`config.mk`:
```
export PLATFORM = asap7
export DESIGN_NAME = axi_perf_counter_flat
export DESIGN_NICKNAME = d
export VERILOG_FILES = /design/src/rtl/axi_perf_pkg.sv /design/src/rtl/axi_perf_counter_if.sv /design/src/rtl/axi_perf_dir.sv /design/src/rtl/axi_perf_counter.sv /design/src/flat_wrapper.sv
export SDC_FILE = /design/constraint.sdc
export NUM_CORES = 1
export LEC_CHECK = 0
export BUFFER_PORTS_ARGS = -buffer_cell BUFx2_ASAP7_75t_R
export CELL_PAD_IN_SITES_DETAIL_PLACEMENT = 1
export CELL_PAD_IN_SITES_GLOBAL_PLACEMENT = 2
export CORE_MARGIN = 1
export CORE_UTILIZATION = 43
export CORNER = WC
export DETAILED_ROUTE_END_ITERATION = 10
export GPL_TIMING_DRIVEN = 0
export PLACE_DENSITY_LB_ADDON = 0.1
export SYNTH_ARGS = -nofsm -noshare
export SYNTH_HDL_FRONTEND = slang
export SYNTH_HIERARCHICAL = 1
export SYNTH_MINIMUM_KEEP_SIZE = 0
export SYNTH_SLANG_ARGS = --single-unit
```
`constraint.sdc`:
```
# times in ps, capacitances in fF
create_clock -name ACLK -period 4310 [get_ports ACLK]
set_input_delay 862 -clock ACLK [delete_from_list [all_inputs] [get_ports ACLK]]
set_output_delay 862 -clock ACLK [all_outputs]
set_load 3 [all_outputs]
```
`src/rtl/axi_perf_pkg.sv`:
```
// Shared widths, statistics record and saturating arithmetic for the AXI
// performance counter.
package axi_perf_pkg;

  localparam int DEF_DATA_WIDTH    = 64;
  localparam int DEF_CNT_WIDTH     = 32;
  localparam int DEF_OT_WIDTH      = 8;
  localparam int DEF_WINDOW_CYCLES = 1024;

  // Widest counter sat_add can serve; narrower counters are zero-extended in.
  localparam int SAT_MAX_WIDTH = 64;

  // Per-direction statistics record at the default widths.
  typedef struct packed {
    logic [DEF_CNT_WIDTH-1:0] txn;
    logic [DEF_CNT_WIDTH-1:0] bytes;
    logic [DEF_CNT_WIDTH-1:0] lat_sum;
    logic [DEF_OT_WIDTH-1:0]  ot_max;
  } dir_stats_t;

  // a + b clipped to the all-ones value of a w-bit counter.
  function automatic logic [SAT_MAX_WIDTH-1:0] sat_add(
    input logic [SAT_MAX_WIDTH-1:0] a,
    input logic [SAT_MAX_WIDTH-1:0] b,
    input int unsigned              w
  );
    logic [SAT_MAX_WIDTH:0] sum;
    logic [SAT_MAX_WIDTH:0] lim;
    sum = {1'b0, a} + {1'b0, b};
    lim = ((SAT_MAX_WIDTH+1)'(1) << w) - (SAT_MAX_WIDTH+1)'(1);
    return (sum > lim) ? lim[SAT_MAX_WIDTH-1:0] : sum[SAT_MAX_WIDTH-1:0];
  endfunction

endpackage

```
`src/rtl/axi_perf_counter_if.sv`:
```
// Handshake signals of one observed AXI port. A beat transfers on a rising
// ACLK edge where VALID and READY are both high; neither side may infer a
// transfer from VALID or READY alone.
interface axi_perf_counter_if #(
  parameter int DATA_WIDTH = 64
);

  logic                    AWVALID;
  logic                    AWREADY;
  logic                    WVALID;
  logic                    WREADY;
  logic                    WLAST;
  logic [DATA_WIDTH/8-1:0] WSTRB;
  logic                    BVALID;
  logic                    BREADY;
  logic                    ARVALID;
  logic                    ARREADY;
  logic                    RVALID;
  logic                    RREADY;
  logic                    RLAST;

  modport master (
    output AWVALID, AWREADY, WVALID, WREADY, WLAST, WSTRB, BVALID, BREADY,
    output ARVALID, ARREADY, RVALID, RREADY, RLAST
  );

  modport slave (
    input AWVALID, AWREADY, WVALID, WREADY, WLAST, WSTRB, BVALID, BREADY,
    input ARVALID, ARREADY, RVALID, RREADY, RLAST
  );

endinterface

```
`src/rtl/axi_perf_dir.sv`:
```
// One direction of the performance counter: outstanding-transaction tracking,
// orphan-completion detection and the live/snapshot statistics registers.
module axi_perf_dir
  import axi_perf_pkg::*;
#(
  parameter int CNT_WIDTH = DEF_CNT_WIDTH,
  parameter int OT_WIDTH  = DEF_OT_WIDTH,
  parameter int BYTE_W    = 4
) (
  input  logic                 clk_i,
  input  logic                 rst_i,
  input  logic                 en_i,
  input  logic                 window_end_i,
  input  logic                 start_i,
  input  logic                 end_i,
  input  logic [BYTE_W-1:0]    bytes_i,
  output logic [CNT_WIDTH-1:0] snap_txn_o,
  output logic [CNT_WIDTH-1:0] snap_bytes_o,
  output logic [CNT_WIDTH-1:0] snap_lat_sum_o,
  output logic [OT_WIDTH-1:0]  snap_ot_max_o,
  output logic                 ot_err_o
);

  typedef struct packed {
    logic [CNT_WIDTH-1:0] txn;
    logic [CNT_WIDTH-1:0] bytes;
    logic [CNT_WIDTH-1:0] lat_sum;
    logic [OT_WIDTH-1:0]  ot_max;
  } stats_t;

  logic [OT_WIDTH-1:0] ot_q, ot_d;
  logic                err_q, err_d;
  stats_t              live_q, live_d;
  stats_t              snap_q, snap_d;
  stats_t              upd;
  logic                no_ot;
  logic                orphan_end;
  logic                valid_end;

  always_comb begin
    no_ot      = (ot_q == '0);
    // A completion with nothing in flight is dropped, unless a start in the
    // same cycle pairs with it.
    orphan_end = end_i && !start_i && no_ot;
    valid_end  = end_i && !orphan_end;

    ot_d = ot_q;
    if (start_i && !end_i) begin
      if (ot_q != '1) ot_d = ot_q + 1'b1;
    end else if (end_i && !start_i && !no_ot) begin
      ot_d = ot_q - 1'b1;
    end

    err_d = err_q | orphan_end;

    upd = live_q;
    if (en_i) begin
      upd.txn     = CNT_WIDTH'(sat_add(64'(live_q.txn), 64'(valid_end), CNT_WIDTH));
      upd.bytes   = CNT_WIDTH'(sat_add(64'(live_q.bytes), 64'(bytes_i), CNT_WIDTH));
      upd.lat_sum = CNT_WIDTH'(sat_add(64'(live_q.lat_sum), 64'(ot_q), CNT_WIDTH));
      upd.ot_max  = (ot_d > live_q.ot_max) ? ot_d : live_q.ot_max;
    end

    live_d = upd;
    snap_d = snap_q;
    if (window_end_i) begin
      snap_d        = upd;
      live_d        = '0;
      live_d.ot_max = ot_d;
    end
  end

  always_ff @(posedge clk_i) begin
    if (rst_i) begin
      ot_q   <= '0;
      err_q  <= 1'b0;
      live_q <= '0;
      snap_q <= '0;
    end else begin
      ot_q   <= ot_d;
      err_q  <= err_d;
      live_q <= live_d;
      snap_q <= snap_d;
    end
  end

  assign snap_txn_o     = snap_q.txn;
  assign snap_bytes_o   = snap_q.bytes;
  assign snap_lat_sum_o = snap_q.lat_sum;
  assign snap_ot_max_o  = snap_q.ot_max;
  assign ot_err_o       = err_q;

endmodule

```
`src/rtl/axi_perf_counter.sv`:
```
// Passive AXI performance counter: derives per-direction start/end/byte events
// from the bus, runs the sample window and publishes a snapshot per window.
module axi_perf_counter
  import axi_perf_pkg::*;
#(
  parameter int DATA_WIDTH    = DEF_DATA_WIDTH,
  parameter int CNT_WIDTH     = DEF_CNT_WIDTH,
  parameter int OT_WIDTH      = DEF_OT_WIDTH,
  parameter int WINDOW_CYCLES = DEF_WINDOW_CYCLES
) (
  input  logic                 ACLK,
  input  logic                 ARESET,
  input  logic                 en,
  axi_perf_counter_if.slave    bus,
  output logic                 snap_valid,
  output logic [CNT_WIDTH-1:0] rd_txn,
  output logic [CNT_WIDTH-1:0] wr_txn,
  output logic [CNT_WIDTH-1:0] rd_bytes,
  output logic [CNT_WIDTH-1:0] wr_bytes,
  output logic [CNT_WIDTH-1:0] rd_lat_sum,
  output logic [CNT_WIDTH-1:0] wr_lat_sum,
  output logic [OT_WIDTH-1:0]  rd_ot_max,
  output logic [OT_WIDTH-1:0]  wr_ot_max,
  output logic                 ot_err
);

  localparam int STRB_W = DATA_WIDTH / 8;
  localparam int BYTE_W = $clog2(STRB_W) + 1;
  localparam int WIN_W  = $clog2(WINDOW_CYCLES);

  function automatic logic [BYTE_W-1:0] popcount(input logic [STRB_W-1:0] s);
    logic [BYTE_W-1:0] c;
    c = '0;
    for (int i = 0; i < STRB_W; i++) c = c + BYTE_W'(s[i]);
    return c;
  endfunction

  logic              rd_start, rd_end, r_beat;
  logic              wr_start, wr_end, w_beat;
  logic [BYTE_W-1:0] rd_bytes_inc, wr_bytes_inc;
  logic [WIN_W-1:0]  win_q, win_d;
  logic              window_end;
  logic              snap_valid_q;
  logic              rd_err, wr_err;
  logic              unused_wlast;

  // WLAST carries no information here: W bytes count per beat and a write
  // completes on its B response.
  assign unused_wlast = bus.WLAST;

  always_comb begin
    rd_start     = bus.ARVALID && bus.ARREADY;
    r_beat       = bus.RVALID && bus.RREADY;
    rd_end       = r_beat && bus.RLAST;
    rd_bytes_inc = r_beat ? BYTE_W'(STRB_W) : '0;

    wr_start     = bus.AWVALID && bus.AWREADY;
    w_beat       = bus.WVALID && bus.WREADY;
    wr_end       = bus.BVALID && bus.BREADY;
    wr_bytes_inc = w_beat ? popcount(bus.WSTRB) : '0;
  end

  // The window only advances on enabled cycles, so a disabled stretch
  // pushes the window end out by exactly that many cycles.
  always_comb begin
    window_end = en && (win_q == WIN_W'(WINDOW_CYCLES - 1));
    win_d      = win_q;
    if (en) win_d = window_end ? '0 : win_q + 1'b1;
  end

  always_ff @(posedge ACLK) begin
    if (ARESET) begin
      win_q        <= '0;
      snap_valid_q <= 1'b0;
    end else begin
      win_q        <= win_d;
      snap_valid_q <= window_end;
    end
  end

  axi_perf_dir #(
    .CNT_WIDTH (CNT_WIDTH),
    .OT_WIDTH  (OT_WIDTH),
    .BYTE_W    (BYTE_W)
  ) u_rd (
    .clk_i          (ACLK),
    .rst_i          (ARESET),
    .en_i           (en),
    .window_end_i   (window_end),
    .start_i        (rd_start),
    .end_i          (rd_end),
    .bytes_i        (rd_bytes_inc),
    .snap_txn_o     (rd_txn),
    .snap_bytes_o   (rd_bytes),
    .snap_lat_sum_o (rd_lat_sum),
    .snap_ot_max_o  (rd_ot_max),
    .ot_err_o       (rd_err)
  );

  axi_perf_dir #(
    .CNT_WIDTH (CNT_WIDTH),
    .OT_WIDTH  (OT_WIDTH),
    .BYTE_W    (BYTE_W)
  ) u_wr (
    .clk_i          (ACLK),
    .rst_i          (ARESET),
    .en_i           (en),
    .window_end_i   (window_end),
    .start_i        (wr_start),
    .end_i          (wr_end),
    .bytes_i        (wr_bytes_inc),
    .snap_txn_o     (wr_txn),
    .snap_bytes_o   (wr_bytes),
    .snap_lat_sum_o (wr_lat_sum),
    .snap_ot_max_o  (wr_ot_max),
    .ot_err_o       (wr_err)
  );

  assign snap_valid = snap_valid_q;
  assign ot_err     = rd_err | wr_err;

endmodule

```
`src/flat_wrapper.sv`:
```
// flat-port wrapper written by rule: the top's interface ports become plain ports
module axi_perf_counter_flat import axi_perf_pkg::*;
#(
  parameter int DATA_WIDTH    = DEF_DATA_WIDTH,
  parameter int CNT_WIDTH     = DEF_CNT_WIDTH,
  parameter int OT_WIDTH      = DEF_OT_WIDTH,
  parameter int WINDOW_CYCLES = DEF_WINDOW_CYCLES
)
  (ACLK, ARESET, en, snap_valid, rd_txn, wr_txn, rd_bytes, wr_bytes, rd_lat_sum, wr_lat_sum, rd_ot_max, wr_ot_max, ot_err, bus_AWVALID, bus_AWREADY, bus_WVALID, bus_WREADY, bus_WLAST, bus_WSTRB, bus_BVALID, bus_BREADY, bus_ARVALID, bus_ARREADY, bus_RVALID, bus_RREADY, bus_RLAST);
  axi_perf_counter_if #(.DATA_WIDTH(DATA_WIDTH)) bus_i ();
  input  logic ACLK;
  input  logic ARESET;
  input  logic en;
  output logic snap_valid;
  output logic [CNT_WIDTH-1:0] rd_txn;
  output logic [CNT_WIDTH-1:0] wr_txn;
  output logic [CNT_WIDTH-1:0] rd_bytes;
  output logic [CNT_WIDTH-1:0] wr_bytes;
  output logic [CNT_WIDTH-1:0] rd_lat_sum;
  output logic [CNT_WIDTH-1:0] wr_lat_sum;
  output logic [OT_WIDTH-1:0] rd_ot_max;
  output logic [OT_WIDTH-1:0] wr_ot_max;
  output logic ot_err;
  input wire logic [$bits(bus_i.AWVALID)-1:0] bus_AWVALID;
  input wire logic [$bits(bus_i.AWREADY)-1:0] bus_AWREADY;
  input wire logic [$bits(bus_i.WVALID)-1:0] bus_WVALID;
  input wire logic [$bits(bus_i.WREADY)-1:0] bus_WREADY;
  input wire logic [$bits(bus_i.WLAST)-1:0] bus_WLAST;
  input wire logic [$bits(bus_i.WSTRB)-1:0] bus_WSTRB;
  input wire logic [$bits(bus_i.BVALID)-1:0] bus_BVALID;
  input wire logic [$bits(bus_i.BREADY)-1:0] bus_BREADY;
  input wire logic [$bits(bus_i.ARVALID)-1:0] bus_ARVALID;
  input wire logic [$bits(bus_i.ARREADY)-1:0] bus_ARREADY;
  input wire logic [$bits(bus_i.RVALID)-1:0] bus_RVALID;
  input wire logic [$bits(bus_i.RREADY)-1:0] bus_RREADY;
  input wire logic [$bits(bus_i.RLAST)-1:0] bus_RLAST;
  assign bus_i.AWVALID = bus_AWVALID;
  assign bus_i.AWREADY = bus_AWREADY;
  assign bus_i.WVALID = bus_WVALID;
  assign bus_i.WREADY = bus_WREADY;
  assign bus_i.WLAST = bus_WLAST;
  assign bus_i.WSTRB = bus_WSTRB;
  assign bus_i.BVALID = bus_BVALID;
  assign bus_i.BREADY = bus_BREADY;
  assign bus_i.ARVALID = bus_ARVALID;
  assign bus_i.ARREADY = bus_ARREADY;
  assign bus_i.RVALID = bus_RVALID;
  assign bus_i.RREADY = bus_RREADY;
  assign bus_i.RLAST = bus_RLAST;
  axi_perf_counter #(.DATA_WIDTH(DATA_WIDTH), .CNT_WIDTH(CNT_WIDTH), .OT_WIDTH(OT_WIDTH), .WINDOW_CYCLES(WINDOW_CYCLES)) u_core (.ACLK(ACLK), .ARESET(ARESET), .en(en), .bus(bus_i), .snap_valid(snap_valid), .rd_txn(rd_txn), .wr_txn(wr_txn), .rd_bytes(rd_bytes), .wr_bytes(wr_bytes), .rd_lat_sum(rd_lat_sum), .wr_lat_sum(wr_lat_sum), .rd_ot_max(rd_ot_max), .wr_ot_max(wr_ot_max), .ot_err(ot_err));
endmodule
```
# After elaboration in Yosys (flattened, before gate mapping)
# Index checks and enable logic that the tools add are counted.
# Widths: inputs -> output; s select.
[word_totals] ff_bits=445 in_bits=23 output_inout_bits=210 word_cells=103
[op_classes] n_eq_ne=3 n_lt_le_gt_ge=8 addsub=18 n_reduce_logical=28 n_bitwise=3 muxes=21
[ops] op="$mux 104" n=2
[ops] op="$gt 33x32->1 const B" n=6
[ops] op="$mux 32" n=6
[ops] op="$mux 8" n=10
[ops] op="$add 32x1->33" n=2
[ops] op="$add 32x4->33" n=2
[ops] op="$add 32x8->33" n=2
[ops] op="$add 4x1->4" n=6
[ops] op="$logic_and 1x1->1" n=17
[ops] op="$add 8x1->8 const B" n=2
[ops] op="$gt 8x8->1" n=2
[ops] op="$logic_not 8->1" n=2
[ops] op="$ne 8x8->1 const B" n=2
[ops] op="$sub 8x1->8 const B" n=2
[ops] op="$add 10x1->10 const B" n=1
[ops] op="$eq 10x10->1 const B" n=1
[ops] op="$mux 10" n=1
[ops] op="$logic_not 1->1" n=8
[ops] op="$mux 4" n=2
[ops] op="$or 1x1->1" n=3
[ops] op="$add 1x1->2" n=1
[ops] op="$reduce_or 2->1" n=1

# Longest topological paths before layout
# Gate-level depths: netlist of run 1.
[logic_depth] word_depth=13 ltp_mapped=23

# Modules after synthesis
# The synthesis of run 1 kept the hierarchy.
[modules_own_cells] module="axi_perf_dir" seq_area_each_um2=63.277 cells_per_inst=1209 instances=2 area_each_um2=159.009
[modules_own_cells] module="axi_perf_counter" seq_area_each_um2=3.208 cells_per_inst=84 instances=1 area_each_um2=10.075

# Worst setup path before layout of run 1
# No wires, ideal clock.
[synth_timing] path_type="input port to flip-flop" from="in bus_WSTRB[1]" to="reg u_core.u_wr.snap_q (netlist bit u_core/u_wr/snap_bytes_o[28])" required_ps=4301.5 path_slack_ps=2321.3 path_buffers=3 stages=23 arrival_ps=1980.3 cell_sequence="INVx1 > FAx1 > FAx1 > INVx1 > FAx1 > INVx1 > NAND2x1 > FAx1 > AND3x1 > INVx1 > FAx1 > NOR2x1 > AO221x1 > AO21x1 > OR5x1 > BUFx3 > OR5x1 > BUFx3 > OR2x2 > OR4x1 > AO21x1 > OA211x2 > BUFx2"
[synth_via] elab_chain_len=12
[synth_rtl] element="start, declared" line="flat_wrapper.sv:29" text="input wire logic [$bits(bus_i.WSTRB)-1:0] bus_WSTRB;"
[synth_rtl] element="$add 1x1->2 *" line="axi_perf_counter.sv:34" text="for (int i = 0; i < STRB_W; i++) c = c + BYTE_W'(s[i]);"
[synth_rtl] element="$add 4x1->4 * (6 in series)" line="axi_perf_counter.sv:34"
[synth_rtl] element="$mux 4 *" line="axi_perf_counter.sv:60" text="wr_bytes_inc = w_beat ? popcount(bus.WSTRB) : '0;"
[synth_rtl] element="named net u_core.wr_bytes_inc[1]" line="axi_perf_counter.sv:40" text="logic [BYTE_W-1:0] rd_bytes_inc, wr_bytes_inc;"
[synth_rtl] element="$add 32x4->33 *" line="axi_perf_pkg.sv:29" text="sum = {1'b0, a} + {1'b0, b};"
[synth_rtl] element="$gt 33x32->1" line="axi_perf_pkg.sv:31" text="return (sum > lim) ? lim[SAT_MAX_WIDTH-1:0] : sum[SAT_MAX_WIDTH-1:0];"
[synth_rtl] element="$mux 32 *" line="axi_perf_pkg.sv:31"
[synth_rtl] element="$mux 104 *" line="axi_perf_dir.sv:57" text="if (en_i) begin"
[synth_rtl] element="end signal, assigned" line="axi_perf_dir.sv:83" text="snap_q <= snap_d;"
[synth_rtl] element="end, declared" line="axi_perf_dir.sv:34" text="stats_t snap_q, snap_d;"
# The timed path passes the listed nets; every way through them passes the cells marked *.
# A chain may end at the register's enable or synchronous reset.

# Final worst setup path of run 1
# Same ends and word-level chain as after synthesis.

==> impl_results.md, run 1 <==
* WL/cell at 2.76 um
* Synth area leader: DFFHQNx1
* Num CTS Buffers at 27
* H-tree levels at 1
* Mapped cell area at roughly 330 um2
* Sum of buffers and inverters on the critical path at 8
* Crit Path Max Fanout at 9
* Hold crit path type: reg -> reg
* Reg2reg start: u_core/u_wr/live_q[40]
* Crit path max-delay cell type: FAx1
* Sequential share of the synthesized area at between 30 and 40%
* Ys Warns at 35
* Clk pin slew, worst setup/hold paths at roughly 24 ps
* RSZ-0062 raised after global routing: false
* WHS Path Cells at 1
* Flops & latches, synth at around 450
* Vias per cell at between 7 and 8
* Most common cell in the netlist: DFFHQNx1
* Area share of the largest cell type after synthesis at 39.6%
* Final wirelength at 8410 um
* Largest net degree at the start of global routing at 22
* Final Hold Viols at 0
* Reg2reg path depth at 15
* Die Y at roughly 30 um
* CORE AREA at approximately 760 um2
* FILL cells at just under 5000
* Post-Layout Inst Area at roughly 360 um2
* Main flop type after synthesis: DFFHQNx1
* Max-Cap Viols at 0
* CP required at ~4400 ps
* DR pass1 iterations at 4
* # rows at between 100 and 150
* Min Hold Slack at 77.6 ps
* Final min period at 2075 ps
* Hold Crit Start: u_core/u_rd/snap_txn_o[31]
* Async SR Flop Fraction at 0%
* Clock root cell: BUFx8
* Worst relative slew slack at around 49%
* Number of hold buffers added after cts at 0
* Nets at roughly 2800
* Final Util at around half
* Worst-path cell chain: BUFx2, INVx1, FAx1, FAx1, INVx1, FAx1, INVx1, NAND2x1, FAx1, AND3x1, INVx1, FAx1, NOR2x1, AO221x1, AO21x1, OR5x1, BUFx3, OR5x1, BUFx3, OR2x2, OR4x1, AO21x1, OA211x2, BUFx2
* Resized cells post-CTS at 0
* Critical path class: in -> reg
* Final GP Congestion at ~0.6
* Status: finished, final reports clean
* Initial Util at a little over two fifths
* Arr. time, crit path at 2208 ps
* Setup bufs post-CTS at 0
* Remaining DRCs at 0
* Layout Cells excl Fill at between 3000 and 4000
* Total track usage at a little under an eighth
* First-pass GRT wire length at 12500 um
* Top cells by count, synth: 445 x DFFHQNx1, 319 x INVx1, 316 x OA21x2, 195 x BUFx2, 148 x AO21x1
* CP endpoint kind: register
* Hpwl dp at ~6500 um
* M2 Track Usage GR at 24.5%
* Tcrit/Tclk final at roughly half
* GR Util M3 at between 20% and 30%
* Grt peak-use layer: M3
* Final setup violation count at 0
* 1st-iter DRT viols at between 400 and 500
* Top cell by count, worst path: FAx1
* Max frequency at about 480 MHz
* Die X at 29.6 um
* Crit start category: input pin
* Synth top area cells: DFFHQNx1 40%, OA21x2 9.8%, XOR2x2 4.4%, BUFx2 4.3%, INVx1 4.3%
* DP Area at between 300 and 400 um2
* Vias in the first global route at ~22000
* IO Pins at 233
* ANT cells at 0
* Longest Clk Path Bufs at 3
* Setup tns final at 0 ps
* Routed vias at approximately 23000
* Crit-path max cell delay at around 130 ps
* Post-synthesis cell count at around 2500
* Crit Reg-Reg Endpoint: u_core/u_wr/snap_bytes_o[28]
* Max Slew Vio Count at 0
* Worst Skew at between 15 and 20 ps
* R2r setup slk at roughly 3500 ps
* Overflow after GRT at 0
* DP Worst Slack at ~2100 ps
* Synth cell types at 45
* Dpl cells at 2994
* Die area at 877 um2
* Leak Pwr at ~5200 nW
* Slew @ Worst Pin at ~160 ps
* Final worst setup slack at 2235 ps
* CTS tree: done
* GR Layer Usage M4 at between 2 and 2.5%
* Overall power at roughly 0.22 mW
* IO Port Bufs at 231
* Avg Synthesized Cell Area at approximately 0.13 um2
* Delay-heaviest family, CP: adder cells
* Routed Antenna Nets at 0
* Fraction of layout cells with a size suffix above 1 at about 43%
* Area Growth Syn to Fin at 11.2%
* Clock insertion delay at the later pin of the skew report at between 150 and 200 ps
* Worst IR drop on VDD at approximately 0.00046 V
* PD cells at between 600 and 700 mW/mm2
* CTS sink cnt at 445
* Min-Delay Endpoint: u_core/u_rd/snap_txn_o[31]
[report_power, final]
| group | switching [mW] | internal (mW) |
|---|---|---|
| registers | 0.00188 | 0.0996 |
| clock network | 0.0353 | 0.0437 |
| logic | 0.0198 | 0.0167 |
| total | 0.0570 | 0.160 |
[worst max-delay path by stage]
stage | startpoint | end | cells after the start
2_1_floorplan | bus_WSTRB[1] | u_core/u_wr/snap_bytes_o[28] | 23
3_3_place_gp | bus_WSTRB[1] | u_core/u_wr/snap_bytes_o[28] | 24
3_5_place_dp | bus_WSTRB[1] | u_core/u_wr/live_q[56] | 23
4_1_cts | bus_WSTRB[1] | u_core/u_wr/snap_bytes_o[28] | 24
5_1_grt | bus_WSTRB[1] | u_core/u_wr/live_q[49] | 23
6_report | bus_WSTRB[1] | u_core/u_wr/snap_bytes_o[28] | 24
[layout make-up]
type                            instances  area (um2)  area share [%]
Buffer                                211        15.8            4.34
Timing Repair Buffer                  231        16.8            4.62
Sequential cell                       445         130            35.6
Inverter                              320        14.0            3.84
Clock inverter                          4       0.904           0.248
Tie cell                                6       0.262          0.0719
Tap cell                              256        7.46            2.05
Multi-Input combinational cell       1525         168            46.2
Clock buffer                           45        11.3            3.10
[registers in the layout, indices dropped and copies added (netlist names)]
register	count
u_core/u_rd/snap_bytes_o	32
u_core/u_wr/live_q	104
u_core/u_wr/snap_ot_max_o	8
u_core/u_rd/snap_lat_sum_o	32
u_core/win_q	10
u_core/snap_valid	1
u_core/u_rd/snap_txn_o	32
u_core/u_rd/snap_ot_max_o	8
u_core/u_wr/snap_lat_sum_o	32
u_core/u_rd/live_q	104
u_core/u_wr/snap_txn_o	32
u_core/u_wr/ot_err_o	1
u_core/u_rd/ot_err_o	1
u_core/u_wr/ot_q	8
u_core/u_rd/ot_q	8
u_core/u_wr/snap_bytes_o	32
[worst register-to-register path, stage by stage, from the launching register on]
cell and delay, ps:
DFFHQNx1 85, INVx1 24, NAND2x1 20, FAx1 62, NOR2x1 31, AO221x1 57
AO21x1 59, OR5x1 79, BUFx3 45, OR5x1 80, BUFx3 40, OR2x2 53
OR4x1 66, AO21x1 33, OA211x2 55, BUFx2 30
[cells by family (layout without fill, tap and decap cells)]
logic type	count (synthesis)	count (layout)	synth area share, %
and+or+nand+nor	632	632	18.4
other	1	6	0.0133
DFF	445	445	39.6
xor gates and xnor gates	158	158	7.72
AOI/OAI and AO/OA	705	705	23.8
adders and majority gates	30	30	1.47
buffers and inverters	531	811	9.10
[per-layer routing]
layer	vias to the layer above	wire length (um)	share of wire (%)
M2	13113	3280	39
M3	921	4410	52
M5	0	229	2.7
M1	9042	-	-
M7	-	0	0
M6	0	0	0
M4	205	488	5.8
[cells in the final DEF (no fill, tap or decap), drive strengths merged, types with 69 or more instances in the layout]
| master | Yosys | final |
|---|---|---|
| XOR2 | 89 | 89 |
| OR4 | 81 | 81 |
| INV | 320 | 322 |
| XNOR2 | 69 | 69 |
| NOR2 | 93 | 93 |
| AND2 | 78 | 78 |
| OR3 | 130 | 130 |
| BUF | 211 | 487 |
| DFFHQN | 445 | 445 |
| OA21 | 316 | 316 |
| AO21 | 149 | 149 |
Note: power is estimated with default switching activity, not from simulation.
==> run 2: changes to the inputs <==
--- a/config.mk
+++ b/config.mk
@@ -9,7 +9,7 @@
 export CELL_PAD_IN_SITES_DETAIL_PLACEMENT = 1
 export CELL_PAD_IN_SITES_GLOBAL_PLACEMENT = 2
 export CORE_MARGIN = 1
-export CORE_UTILIZATION = 43
+export CORE_UTILIZATION = 40
 export CORNER = WC
 export DETAILED_ROUTE_END_ITERATION = 10
 export GPL_TIMING_DRIVEN = 0
==> constraint.sdc (replaced) <==
# times in ps, capacitances in fF
create_clock -name ACLK -period 1917 [get_ports ACLK]
set_input_delay 383.4 -clock ACLK [delete_from_list [all_inputs] [get_ports ACLK]]
set_output_delay 383.4 -clock ACLK [all_outputs]
set_load 3 [all_outputs]
==> run 2 against run 1 <==
  * Sequential share of layout area is essentially flat
  * Critical path depth unchanged
  * Setup slack lost 1900 ps
  * Hold slack got worse by 0.42 ps
  * Clock-buffer cell count shrank 1
  * Clock power grew 120%
  * Non-clock buffer count unchanged
  * Die area up 7.0%
  * Core utilization down 3.0 points
  * Power rose by 120%
  * Largest cell class unchanged
==> impl_results.md, run 2 (synthesis results as in run 1) <==
* Sw Ratio at 25.9% (was 25.6%)
* Crit path max-delay cell type: FAx1 (unchanged)
* Setup tns final at 0 ps (unchanged)
* DR pass1 iterations at 4 (unchanged)
* Leak Pwr at 5240 nW (about the same)
* Max frequency at between 600 and 700 MHz
* Biggest regs: u_core/u_rd/live_q (104), u_core/u_wr/live_q (104) (unchanged)
* Switch Pwr at 0.128 mW (was 0.0570 mW)
* Crit start category: input pin (unchanged)
* First-pass GRT wire length at 12600 um (was 12500 um)
* Final min period at approximately 1600 ps
* Worst Skew at 15.5 ps (was 19.1 ps)
* 1st-iter DRT viols at 507 (was 424)
* WL/cell at 2.80 um (was 2.76 um)
* Max-Cap Viols at 0 (unchanged)
* Clk network pwr share at 36.0% (was 35.7%)
* Status: finished, final reports clean (unchanged)
* Longest Clk Path Bufs at 3 (unchanged)
* Hold crit path type: reg -> reg (unchanged)
* ANT cells at 0 (unchanged)
* Overflow after GRT at 0 (unchanged)
* # rows at 105 (was 102)
* CP endpoint kind: register (unchanged)
* PD cells at 1350 mW/mm2 (was 609 mW/mm2)
* Remaining DRCs at 0 (unchanged)
* Setup bufs post-CTS at 0 (unchanged)
* Num CTS Buffers at 27 (unchanged)
* Top cell by count, worst path: FAx1 (unchanged)
* Clock root cell: BUFx8 (unchanged)
* DP Worst Slack at 194 ps (was 2080 ps)
* Slew @ Worst Pin at 150 ps (was 165 ps)
* H-tree levels at 1 (unchanged)
* Worst relative slew slack at 53.1% (was 48.6%)
* CTS tree: done (unchanged)
* Critical path class: in -> reg (unchanged)
* CORE AREA at 810 um2 (was 760 um2)
* Clock insertion delay at the later pin of the skew report at 142 ps (was 151 ps)
* Tcrit/Tclk final at 83.5%
* Worst setup path start: bus_WSTRB[1] (unchanged)
* Clk pin slew, worst setup/hold paths at 24 ps (about the same)
* Nets at 2802 (unchanged)
* Commonest non-fill, non-tap cell in the layout: DFFHQNx1 (unchanged)
* Final wirelength at 8530 um (was 8410 um)
* Die Y at 30.6 um (was 29.6 um)
* Total track usage at 10.7% (was 11.3%)
* Worst IR drop on VDD at 0.000676 V (was 0.000459 V)
* Int Pwr at 0.360 mW (was 0.160 mW)
* Largest net degree at the start of global routing at 23 (was 22)
* Routed Antenna Nets at 0 (unchanged)
* CP required at 2045 ps (was 4443 ps)
* Final GP Congestion at 0.570 (was 0.598)
* Hpwl dp at 6670 um (was 6550 um)
* Sum of buffers and inverters on the critical path at 8 (unchanged)
* Vias per cell at 7.65 (about the same)
* Die X at 30.6 um (was 29.6 um)
* Final setup violation count at 0 (unchanged)
* RSZ-0062 raised after global routing: false (unchanged)
* Combinational share of power at 17.5% (was 18.2%)
* Max Slew Vio Count at 0 (unchanged)
* Die area at 939 um2 (was 877 um2)
* Reg2reg start: u_core/u_wr/live_q[40] (unchanged)
* Routed vias at 23333 (was 23281)
* Final worst setup slack at 317 ps (was 2235 ps)
* Hold Crit Start: u_core/u_wr/snap_bytes_o[31] (was u_core/u_rd/snap_txn_o[31])
* Arr. time, crit path at 1727 ps (was 2208 ps)
* IO Port Bufs at 231 (unchanged)
* Area Growth Syn to Fin at 11.1% (was 11.2%)
* CTS sink cnt at 445 (unchanged)
* IO Pins at 233 (unchanged)
* Resized cells post-CTS at 0 (unchanged)
* Delay-heaviest family, CP: adder cells (unchanged)
* Commonest cells after routing, fill and taps aside: 445 x DFFHQNx1, 429 x BUFx2, 319 x INVx1 (was 445 x DFFHQNx1, 432 x BUFx2, 319 x INVx1)
* Worst-path cell chain: BUFx2, INVx1, FAx1, FAx1, INVx1, FAx1, INVx1, NAND2x1, FAx1, AND3x1, INVx1, FAx1, NOR2x1, AO221x1, AO21x1, OR5x1, BUFx3, OR5x1, BUFx3, OR2x2, OR4x1, AO21x1, OA211x2, BUFx2 (unchanged)
* Crit-path max cell delay at 161 ps (was 128 ps)
* Crit Path Max Fanout at 9 (unchanged)
* Initial Util at 40.5% (was 43.2%)
* Final Hold Viols at 0 (unchanged)
* Fraction of layout cells with a size suffix above 1 at 42.6% (unchanged)
* Sequential Power Share at 46.6% (was 46.2%)
* Vias in the first global route at 22114 (was 22493)
* Number of hold buffers added after cts at 0 (unchanged)
run 2: power groups by stage:
stage	combinational, mW	sequential, mW	clock [mW]
floorplan	0.0739	0.236	0
global placement	0.0849	0.237	0
detailed placement	0.0854	0.237	0
CTS	0.0857	0.229	0.180
global route	0.0900	0.229	0.185
finish	0.0860	0.229	0.177
run 2: cell type report:
| cell class | instances | area, um2 |
|---|---|---|
| Fill cell | 5158 | 445 |
| Multi-Input combinational cell | 1525 | 168 |
| Sequential cell | 445 | 130 |
| Timing Repair Buffer | 231 | 16.8 |
| Buffer | 211 | 15.8 |
| Inverter | 320 | 14.0 |
| Clock buffer | 44 | 11.4 |
| Tap cell | 263 | 7.67 |
| Clock inverter | 5 | 0.467 |
| Tie cell | 6 | 0.262 |
run 2: per-layer routing:
metal / routed length (um) / vias to the layer above / global-route usage [%] / share of wire, %
M2: 3380 / 13219 / 23.3 / 40
M4: 415 / 177 / 1.63 / 4.9
M5: 218 / 0 / 1.77 / 2.6
M3: 4520 / 895 / 24.4 / 53
M7: 0 / - / 0 / 0
M1: - / 9042 / - / -
M6: 0 / 0 / 0 / 0
run 2: per-stage QoR:
stage               utilization, %  hold slack (ps)  total power [mW]  instance area, um2  std cells
floorplan                        -             74.4             0.310                 328       2507
global placement              43.6             76.6             0.322                 353       3001
detailed placement            43.6             77.2             0.322                 353       3001
CTS                           45.0             78.0             0.495                 365       3050
global route                  45.0             79.2             0.505                 365       3050
finish                        45.0             77.2             0.492                 365       3050
run 2: worst reg2reg max path, stage by stage, from the launching register on:
cell      delay [ps]
DFFHQNx1          86
INVx1             23
NAND2x1           20
FAx1              59
NOR2x1            31
AO221x1           58
AO21x1            61
OR5x1             80
BUFx3             45
OR5x1             79
BUFx3             40
OR2x2             53
OR4x1             68
AO21x1            34
OA211x2           54
BUFx2             30
run 2: final timing paths:
path,slack (ps),depth (start not counted),to
setup / recovery,317,24,u_core/u_wr/snap_bytes_o[28]
hold / removal,77,1,u_core/u_wr/snap_bytes_o[31]
setup reg to reg,1090,15,u_core/u_wr/snap_bytes_o[28]
hold reg to reg,77,1,u_core/u_wr/snap_bytes_o[31]
